## src/rtl/weight_index_pkg.sv

```systemverilog
// Shared widths, CSR map and FSM state type for the weight index sequencer.
package weight_index_pkg;

    localparam int unsigned INDEX_W = 13;
    localparam int unsigned CNT_W   = 14;
    localparam int unsigned ADDR_W  = 2;
    localparam int unsigned DATA_W  = 32;

    localparam logic [ADDR_W-1:0] REG_BASE     = 2'd0;
    localparam logic [ADDR_W-1:0] REG_COUNT    = 2'd1;
    localparam logic [ADDR_W-1:0] REG_CTRL     = 2'd2;
    localparam logic [ADDR_W-1:0] REG_PROGRESS = 2'd3;

    // CTRL write bits; irq_en shares its position on read
    localparam int unsigned CTRL_START    = 0;
    localparam int unsigned CTRL_ABORT    = 1;
    localparam int unsigned CTRL_CLR_DONE = 2;
    localparam int unsigned CTRL_IRQ_EN   = 3;

    // CTRL read status bits
    localparam int unsigned STAT_BUSY = 0;
    localparam int unsigned STAT_DONE = 1;

    typedef enum logic {
        IDLE = 1'b0,
        RUN  = 1'b1
    } state_e;

endpackage

```

## src/rtl/weight_index_sequencer.sv

```systemverilog
// Avalon-MM programmable sweep of consecutive weight-memory indices,
// streamed over valid/ready with done status and level interrupt.
module weight_index_sequencer
    import weight_index_pkg::*;
(
    input  logic                clk,
    input  logic                reset,
    input  logic [ADDR_W-1:0]   address,
    input  logic                chipselect,
    input  logic                write_n,
    input  logic [DATA_W-1:0]   writedata,
    output logic [DATA_W-1:0]   readdata,
    output logic [INDEX_W-1:0]  idx_out,
    output logic                idx_valid,
    input  logic                idx_ready,
    output logic                idx_last,
    output logic                irq
);

    state_e              state_q, state_d;
    logic [INDEX_W-1:0]  base_q;
    logic [CNT_W-1:0]    count_q;
    logic                irq_en_q;
    logic [INDEX_W-1:0]  idx_q, idx_d;
    logic [CNT_W-1:0]    rem_q, rem_d;
    logic [CNT_W-1:0]    prog_q, prog_d;
    logic                done_q, done_d;

    logic wr, ctrl_wr, start, abort, accept, busy;
    logic unused_wd;

    assign wr        = chipselect & ~write_n;
    assign ctrl_wr   = wr & (address == REG_CTRL);
    assign start     = ctrl_wr & writedata[CTRL_START];
    assign abort     = ctrl_wr & writedata[CTRL_ABORT];
    assign busy      = (state_q == RUN);
    assign accept    = busy & idx_ready;
    assign unused_wd = ^writedata[DATA_W-1:CNT_W];

    // State and working counters
    always_ff @(posedge clk) begin
        if (reset) begin
            state_q <= IDLE;
            idx_q   <= '0;
            rem_q   <= '0;
            prog_q  <= '0;
            done_q  <= 1'b0;
        end else begin
            state_q <= state_d;
            idx_q   <= idx_d;
            rem_q   <= rem_d;
            prog_q  <= prog_d;
            done_q  <= done_d;
        end
    end

    // Next-state: clear-done is applied first so a same-write start can override it
    always_comb begin
        state_d = state_q;
        idx_d   = idx_q;
        rem_d   = rem_q;
        prog_d  = prog_q;
        done_d  = done_q;
        if (ctrl_wr && writedata[CTRL_CLR_DONE]) begin
            done_d = 1'b0;
        end
        case (state_q)
            IDLE: begin
                if (start) begin
                    prog_d = '0;
                    if (count_q != '0) begin
                        state_d = RUN;
                        idx_d   = base_q;
                        rem_d   = count_q;
                        done_d  = 1'b0;
                    end else begin
                        done_d  = 1'b1;
                    end
                end
            end
            RUN: begin
                if (accept) begin
                    idx_d  = idx_q + INDEX_W'(1);
                    rem_d  = rem_q - CNT_W'(1);
                    prog_d = prog_q + CNT_W'(1);
                end
                if (abort) begin
                    state_d = IDLE;
                end else if (accept && (rem_q == CNT_W'(1))) begin
                    state_d = IDLE;
                    done_d  = 1'b1;
                end
            end
        endcase
    end

    // Software-visible configuration; BASE/COUNT frozen while a sweep runs
    always_ff @(posedge clk) begin
        if (reset) begin
            base_q   <= '0;
            count_q  <= '0;
            irq_en_q <= 1'b0;
        end else begin
            if (wr && !busy && (address == REG_BASE)) begin
                base_q <= writedata[INDEX_W-1:0];
            end
            if (wr && !busy && (address == REG_COUNT)) begin
                count_q <= writedata[CNT_W-1:0];
            end
            if (ctrl_wr) begin
                irq_en_q <= writedata[CTRL_IRQ_EN];
            end
        end
    end

    // Zero wait-state CSR read mux
    always_comb begin
        readdata = '0;
        case (address)
            REG_BASE:     readdata = DATA_W'(base_q);
            REG_COUNT:    readdata = DATA_W'(count_q);
            REG_CTRL: begin
                readdata[STAT_BUSY]   = busy;
                readdata[STAT_DONE]   = done_q;
                readdata[CTRL_IRQ_EN] = irq_en_q;
            end
            REG_PROGRESS: readdata = DATA_W'(prog_q);
            default:      readdata = '0;
        endcase
    end

    assign idx_out   = idx_q;
    assign idx_valid = busy;
    assign idx_last  = busy & (rem_q == CNT_W'(1));
    assign irq       = done_q & irq_en_q;

endmodule

```

## config.mk

```make
export PLATFORM = asap7
export DESIGN_NAME = weight_index_sequencer
export DESIGN_NICKNAME = d
export VERILOG_FILES = /design/src/rtl/weight_index_pkg.sv /design/src/rtl/weight_index_sequencer.sv
export SDC_FILE = /design/constraint.sdc
export NUM_CORES = 1
export LEC_CHECK = 0
export BUFFER_PORTS_ARGS = -buffer_cell BUFx4_ASAP7_75t_R
export CELL_PAD_IN_SITES_DETAIL_PLACEMENT = 0
export CELL_PAD_IN_SITES_GLOBAL_PLACEMENT = 1
export CORE_UTILIZATION = 44
export CORNER = WC
export DETAILED_ROUTE_END_ITERATION = 12
export PLACE_DENSITY_LB_ADDON = 0.1
export SLEW_MARGIN = 10
export SYNTH_ARGS = -nofsm -noshare
export SYNTH_HDL_FRONTEND = slang
export SYNTH_SLANG_ARGS = --single-unit
```

## constraint.sdc

```tcl
# times in ps, capacitances in fF
create_clock -name clk -period 470 [get_ports clk]
set_input_delay 94 -clock clk [delete_from_list [all_inputs] [get_ports clk]]
set_output_delay 94 -clock clk [all_outputs]
set_load 5 [all_outputs]
```

# [Yosys cells after proc, flatten, opt, wreduce, memory -nomap -nowiden]
# Cells that the tools add are included.
[op_classes] mul=0 mux=26 eq_ne=7 n_reduce_logical=10 shift=0 n_addsub=3 div_mod_pow=0 bitwise_logic=9 magnitude_cmp=0
[ops] operator="14-bit two-way mux" n=5
[ops] operator="14-bit one-hot mux with 2 select lines" n=2
[ops] operator="13-bit two-way mux" n=3
[ops] operator="10-bit one-hot mux with 3 select lines" n=1
[ops] operator="13-bit one-hot mux with 2 select lines" n=1
[ops] operator="14-bit by 1-bit adder with 14-bit output (second input constant)" n=1
[ops] operator="14-bit by 1-bit == test with 1-bit output (second input constant)" n=1
[ops] operator="14-bit nonzero test" n=1
[ops] operator="14-bit by 1-bit subtractor with 14-bit output (second input constant)" n=1
[ops] operator="13-bit by 1-bit adder with 13-bit output (second input constant)" n=1
[ops] operator="1-bit two-way mux" n=9
[ops] operator="2-bit one-hot mux with 4 select lines" n=1
[ops] operator="1-bit bitwise AND" n=7
[ops] operator="1-bit logical AND" n=5
[ops] operator="2-bit == test (second input constant)" n=2
[ops] operator="2-bit inequality test (second input constant)" n=2
[ops] operator="1-bit one-hot mux with 2 select lines" n=2
[ops] operator="1-bit one-hot mux with 4 select lines" n=1
[ops] operator="1-bit one-hot mux with 3 select lines" n=1
[ops] operator="3-bit AND reduction" n=1
[ops] operator="2-bit by 1-bit == test with 1-bit output (second input constant)" n=1
[ops] operator="2-bit logical NOT" n=1
[ops] operator="2-bit by 1-bit inequality test with 1-bit output (second input constant)" n=1
[ops] operator="1-bit NOT" n=2
[ops] operator="2 further kinds" n=2
[totals] wordCells=63 in_bits=39 latchBits=0 mem_bits_ro=0 memories=0 register_bits=71 ramBits=0

# [Logic depth before layout (Yosys ltp)]
# Gate-level depths: netlist of the first run.
[depth] ltp_word=8 ltp_mapped=8

# [Worst setup path after synthesis of the first run]
# Ideal clock, no wire load.
[synth_timing] path_kind="register to register" start="register prog_q[2]" end="register prog_q[13]" path_stages_with_launch=7 slack_ps=17.5 period_less_slack_ps=452.5 arrival_ps=424.4 cell_sequence="DFFHQNx1 > OR5x1 > BUFx3 > OR5x1 > OR4x1 > NOR3x1 > AO21x2"
[synth_via] elab_chain_len=3
[synth_rtl] item="start, declared" line="weight_index_sequencer.sv:26" rtl="logic [CNT_W-1:0] prog_q, prog_d;"
[synth_rtl] item="start signal, assigned" line="weight_index_sequencer.sv:52" rtl="prog_q <= prog_d;"
[synth_rtl] item="14-bit by 1-bit adder with 14-bit output" line="weight_index_sequencer.sv:85" rtl="prog_d = prog_q + CNT_W'(1);"
[synth_rtl] item="14-bit two-way mux" line="weight_index_sequencer.sv:82" rtl="if (accept) begin"
[synth_rtl] item="14-bit one-hot mux with 2 select lines" line="weight_index_sequencer.sv:67" rtl="case (state_q)"
# Every way passes these cells. The select of a mux whose other input is x is not followed.
# A chain may end at the register's enable or synchronous reset.

# [Worst setup path after layout of the first run]
[layout_timing] start="register rem_q[10]" end="output idx_last"
[layout_via] elab_chain_len=2
[layout_rtl] item="start, declared" line="weight_index_sequencer.sv:25" rtl="logic [CNT_W-1:0] rem_q, rem_d;"
[layout_rtl] item="start signal, assigned" line="weight_index_sequencer.sv:51" rtl="rem_q <= rem_d;"
[layout_rtl] item="14-bit by 1-bit == test with 1-bit output" line="weight_index_sequencer.sv:134" rtl="assign idx_last = busy & (rem_q == CNT_W'(1));"
[layout_rtl] item="1-bit bitwise AND" line="weight_index_sequencer.sv:134"
[layout_rtl] item="end, declared" line="weight_index_sequencer.sv:16" rtl="output logic idx_last,"
# Every way passes these cells.

==> results.ini, run 1 <==
[die]
start_util=0.451
dieArea_um2=200
num_io_pins=87
rows=44
die_width_um=14.1
core_um2=144
die_h_um=14.1

[worst_setup_path]
crit-reg2reg-launch=idx_valid
crit_required_ps=376
critPathMaxFanout=3
reg2reg_depth=7
end_kind=output pin
cp.arrival_ps=392
r2r_setup_slack_ps=12
crit_path_start_kind=flip-flop
reg2reg_to=idx_out[7]
path_class=reg2out

[min_path]
hold_start=writedata[1]
hold_path.class=in2reg
hold_depth=3
min_to=idx_valid

[yosys]
synth_compound_area_frac=0.286
ys_ff_latch=71
yosys.area_share.simple=0.244
syn-cell-area_um2=64.9
synth-xor-area-share=0.00742
async_reset_ff_frac=0
synth_flop_cell=DFFHQNx1
post_synth.cell_area_avg_um2=0.117
ys_warn_count=1
synthCells=555
synth_comb_area_leader=compound AO/OA/AOI/OAI gates
synth_cell_types=40
synthAdderAreaFrac=0
yosysSeqAreaShare=0.319

[cts]
numCtsBuffers=9
cts_tree=built
cts_sinks=71
clock-root-buffer=BUFx4
htree_num_levels=3
cts_buffer_depth=2
clk_pin_slew_ps=35
clk_latency_ps=94

[placement]
post-place-ws_ps=4.57
port_buffers=50
place_hpwl_um=1060
place_congestion=0.550
dpl-instance-area_um2=69.4

[grt]
grt_max_degree=34
grt_pass1_vias=4560
grt_pass1_wl_um=2270
grt_usage=0.0905
globalRoute.totalOverflow=0

[status]
outcome=complete, but fails checks
violations=negative setup slack

[timing]
max_freq_ghz=2.06
grt_setup_unrepaired=true
fin_crit_sh=1.03
report.final.slew_viol_count=0
period_minus_slack_ps=486
layout_setup_ws_ps=-16.0
worst_clock_skew_ps=6.26
setup_violations=1
max-slew-margin-rel=0.376
hold_viol=0
tightest_slew_ps=200

[route]
drc_errors=0
detail-route-antenna-nets=0
first_iter_violations=132
drt-m2-wl_um=620
avgRoutedWirePerCell_um=2.11
drt-total-wl_um=1480
via_per_inst=7.19
wl_m4_um=127
route.m3.wl_um=697
first_pass_iters=4
vias=5025

[power]
ir_worst_vdd_mv=1.74
powerDensity_nw_per_um2=4160
power.leakage_nw=1070

[finish]
multiInputGateArea_um2=35.2
fin_nets=645
area.sequential_um2=20.7
area_delta_synth_final_pct=14.3
antenna_cells=0
final_area_um2=74.1
final_cell_mix=69 x DFFHQNx1, 63 x NAND2x1, 55 x AO21x1, 55 x BUFx4
fin_util=0.516
drive_above_1_share=0.385
final_common_cell=DFFHQNx1
n_fill_cell=821

[job]
maxCapViolations=0

-- kinds of logic (layout without fill, tap and decap cells) --
kind of cell,after synthesis,after routing
compound gates,165,165
xor+xnor,3,3
buf+inv,144,183
flops,71,71
other cells,1,18
simple gates,171,171
-- stage by stage --
stage          power [mW]  cells  hold slack [ps]  TNS [ps]
6_report            0.309    699             58.1     -16.0
4_1_cts             0.308    678             56.2     -22.1
3_5_place_dp        0.199    655             96.2         0
5_1_grt             0.317    699             51.3     -32.9
3_3_place_gp        0.199    655             95.7         0
2_1_floorplan       0.191    572             91.7         0
-- repair_timing --
item,4_1_cts,5_1_grt
gates resized for setup,9,11
hold buffers,0,0
setup buffers,7,22
pin swaps,3,3
endpoints found under the setup margin,5,15
-- cell usage after synthesis, drive strengths merged, types with 5 or more instances --
cell,instances,area [µm²]
BUF,90,6.88
DFFHQN,71,20.7
NAND2,64,5.66
AO21,56,4.91
INV,54,2.39
OA211,46,5.37
AND2,22,1.98
AND3,17,1.50
AOI21,15,1.75
NOR2,15,1.31
OR3,15,1.31
OAI21,11,1.28
OA21,10,1.02
AND4,9,0.919
OR4,8,0.816
AND5,7,0.816
AO32,7,0.816
OR2,7,0.612
AO221,6,0.875
AOI221,5,1.02
OR5,5,0.583
-- metal layers --
layer  vias up  part of all wire  GRT usage
M7           -                 0          0
M5           0             0.020     0.0187
M2        2772              0.42      0.217
M3         242              0.47      0.173
M1        1969                 -          -
M6           0                 0          0
M4          42             0.086     0.0330
-- worst max-delay path: stages (launching register included) --
cell and delay, ps:
DFFHQNx1 88, AND3x2 51, AND5x2 62, AND4x2 62
BUFx6f 34
-- state kept, by name (all words and copies together), names as in the netlist --
| name | count |
|---|---|
| base_q | 13 |
| count_q | 14 |
| done_q | 1 |
| idx_out | 13 |
| idx_valid | 1 |
| irq_en_q | 1 |
| prog_q | 14 |
| rem_q | 14 |
-- where the power goes --
group	internal, mW	switching, mW
logic	0.0206	0.0276
registers	0.144	0.00241
clock network	0.0623	0.0502
total	0.227	0.0802
-- layout make-up --
| type | count | share of cell area |
|---|---|---|
| Inverter | 54 | 0.0327 |
| Tie cell | 18 | 0.0106 |
| Sequential cell | 71 | 0.280 |
| Tap cell | 88 | 0.0346 |
| Timing Repair Buffer | 113 | 0.139 |
| Multi-Input combinational cell | 339 | 0.476 |
| Clock buffer | 16 | 0.0275 |
-- worst max-delay path by stage --
stage / from / slack (ps) / end
after floorplan: prog_q[2] / 18 / prog_q[13]
after global placement: writedata[0] / 6 / rem_q[1]
after detailed placement: writedata[0] / 5 / rem_q[1]
after CTS: rem_q[10] / -22 / idx_last
after global routing: rem_q[10] / -33 / idx_last
final: rem_q[10] / -16 / idx_last
Note: power is estimated with default switching activity, not from simulation.
==> run 2, diff against run 1 <==
SETUP_SLACK_MARGIN = 5.0   (was not set)
==> results.ini, run 2 (synthesis gave the netlist of run 1 again) <==
[route]
wl_m4_um=126  ; -0.79%
first_pass_iters=3  ; -1
route.m3.wl_um=697  ; unchanged
first_iter_violations=119  ; -9.8%
drt-m2-wl_um=639  ; +3.1%
detail-route-antenna-nets=0  ; unchanged
drc_errors=0  ; unchanged
vias=4988  ; -0.74%
via_per_inst=7.18  ; -0.17%
drt-total-wl_um=1490  ; +1.1%
avgRoutedWirePerCell_um=2.15  ; +1.7%

[timing]
max_freq_ghz=2.05  ; -0.21%
max-slew-margin-rel=0.377  ; +0.00128
grt_setup_unrepaired=true
layout_setup_ws_ps=-17.0  ; -1.00 ps
tightest_slew_ps=199  ; -0.410 ps
worst_clock_skew_ps=6.59  ; +0.327 ps
hold_slack_ps=58.1  ; +0.0372 ps
fin_crit_sh=1.04  ; +0.00213
setup_tns_ps=-17.0  ; -1.00 ps
report.final.slew_viol_count=0  ; unchanged
hold_viol=0  ; unchanged
period_minus_slack_ps=487  ; +1.00 ps
setup_violations=1  ; unchanged

[grt]
grt_max_degree=34  ; unchanged
grt_busiest_layer=M2
m4_usage=0.0330  ; unchanged
grt_usage=0.0910  ; +0.000463
use_m2=0.218  ; +0.00147
globalRoute.totalOverflow=0  ; unchanged
globalRoutem3Util=0.174  ; +0.000777
grt_pass1_vias=4573  ; +0.29%
grt_pass1_wl_um=2280  ; +0.53%

[power]
powerDensity_nw_per_um2=4190  ; +0.50%
power.leakage_nw=1070  ; -0.19%
power.total_mw=0.309  ; +0.25%
ir_worst_vdd_mv=1.75  ; +0.35%

[finish]
antenna_cells=0  ; unchanged
area_delta_synth_final_pct=14.0
drive_above_1_share=0.382  ; -0.00241
reg.largest.list=count_q: 14 flops, prog_q: 14 flops, rem_q: 14 flops
multiInputGateArea_um2=35.3  ; +0.29%
final_cell_mix=69 x DFFHQNx1, 63 x NAND2x1, 55 x AO21x1, 54 x BUFx4, 50 x INVx1
fin_util=0.514  ; -0.00132
final_common_cell=DFFHQNx1
n_fill_cell=817  ; -0.49%
fin_nets=641  ; -0.62%
final_area_um2=73.9  ; -0.26%
area.sequential_um2=20.7  ; unchanged
final_cells=695  ; -0.57%

[die]
core_um2=144  ; unchanged
num_io_pins=87  ; unchanged
rows=44  ; unchanged
dieArea_um2=200  ; unchanged
die_h_um=14.1  ; unchanged
start_util=0.451  ; unchanged
die_width_um=14.1  ; unchanged

[placement]
dpl-instance-area_um2=69.4  ; unchanged
post-place-ws_ps=4.57  ; unchanged
place_hpwl_um=1060  ; unchanged
port_buffers=50  ; unchanged
place_congestion=0.550  ; unchanged
dp.cells=655  ; unchanged

[worst_setup_path]
path_class=reg2out
crit_path_start_kind=flip-flop
cp.arrival_ps=393  ; about the same
crit_required_ps=376  ; about the same
critPathMaxFanout=3  ; unchanged
end_kind=output pin

[job]
maxCapViolations=0  ; unchanged

[cts]
htree_num_levels=3  ; unchanged
hold_buffers=0  ; unchanged
cts_tree=built
clock-root-buffer=BUFx4
clk_latency_ps=94  ; about the same
clk_pin_slew_ps=36  ; about the same
numCtsBuffers=9  ; unchanged
cts_buffer_depth=2  ; unchanged
cts_sinks=71  ; unchanged

[status]
outcome=complete, but fails checks
violations=negative setup slack

[min_path]
hold_path.class=in2reg

run 2: cell count changes in the layout (fill, tap and decap cells not counted):
cell,change
BUFx4,-1
OA21x2,+1
BUFx4f,+1
BUFx2,-8
INVx2,+1
INVx1,-1
BUFx3,+3
run 2: repair_timing:
action	in CTS	in global routing
pin swaps	3	3
endpoints found under the setup margin	8	17
cloned	0	1
setup buffers	11	13
resized for setup	10	15
run 2: path summary, 6_finish.rpt:
kind                startpoint          to  slack (ps)  cells after the start
setup / recovery     rem_q[10]    idx_last         -17                      4
hold / removal    writedata[1]   idx_valid          58                      3
setup reg to reg     idx_valid  idx_out[5]          20                      7
hold reg to reg      rem_q[13]   rem_q[13]          98                      2
run 2: routing by layer:
metal / vias up / part of all wire
M1: 1963 / -
M7: - / 0
M2: 2721 / 0.43
M5: 0 / 0.019
M6: 0 / 0
M3: 261 / 0.47
M4: 43 / 0.085
run 2: layout make-up:
cell class                      count  share of cell area
Inverter                           54              0.0329
Tap cell                           88              0.0347
Multi-Input combinational cell    340               0.478
Sequential cell                    71               0.280
Timing Repair Buffer              108               0.136
Clock buffer                       16              0.0276
Tie cell                           18              0.0107
run 2: worst max-delay path: stages (launching register included):
cell and delay [ps]:
DFFHQNx1 87, AND3x2 51, AND5x2 62, AND4x2 63
BUFx6f 35
run 2: power by group:
part           internal, mW  leakage [nW]  switching (mW)
clock                0.0623          36.5          0.0504
combinational        0.0209           853          0.0279
sequential            0.144           181         0.00238
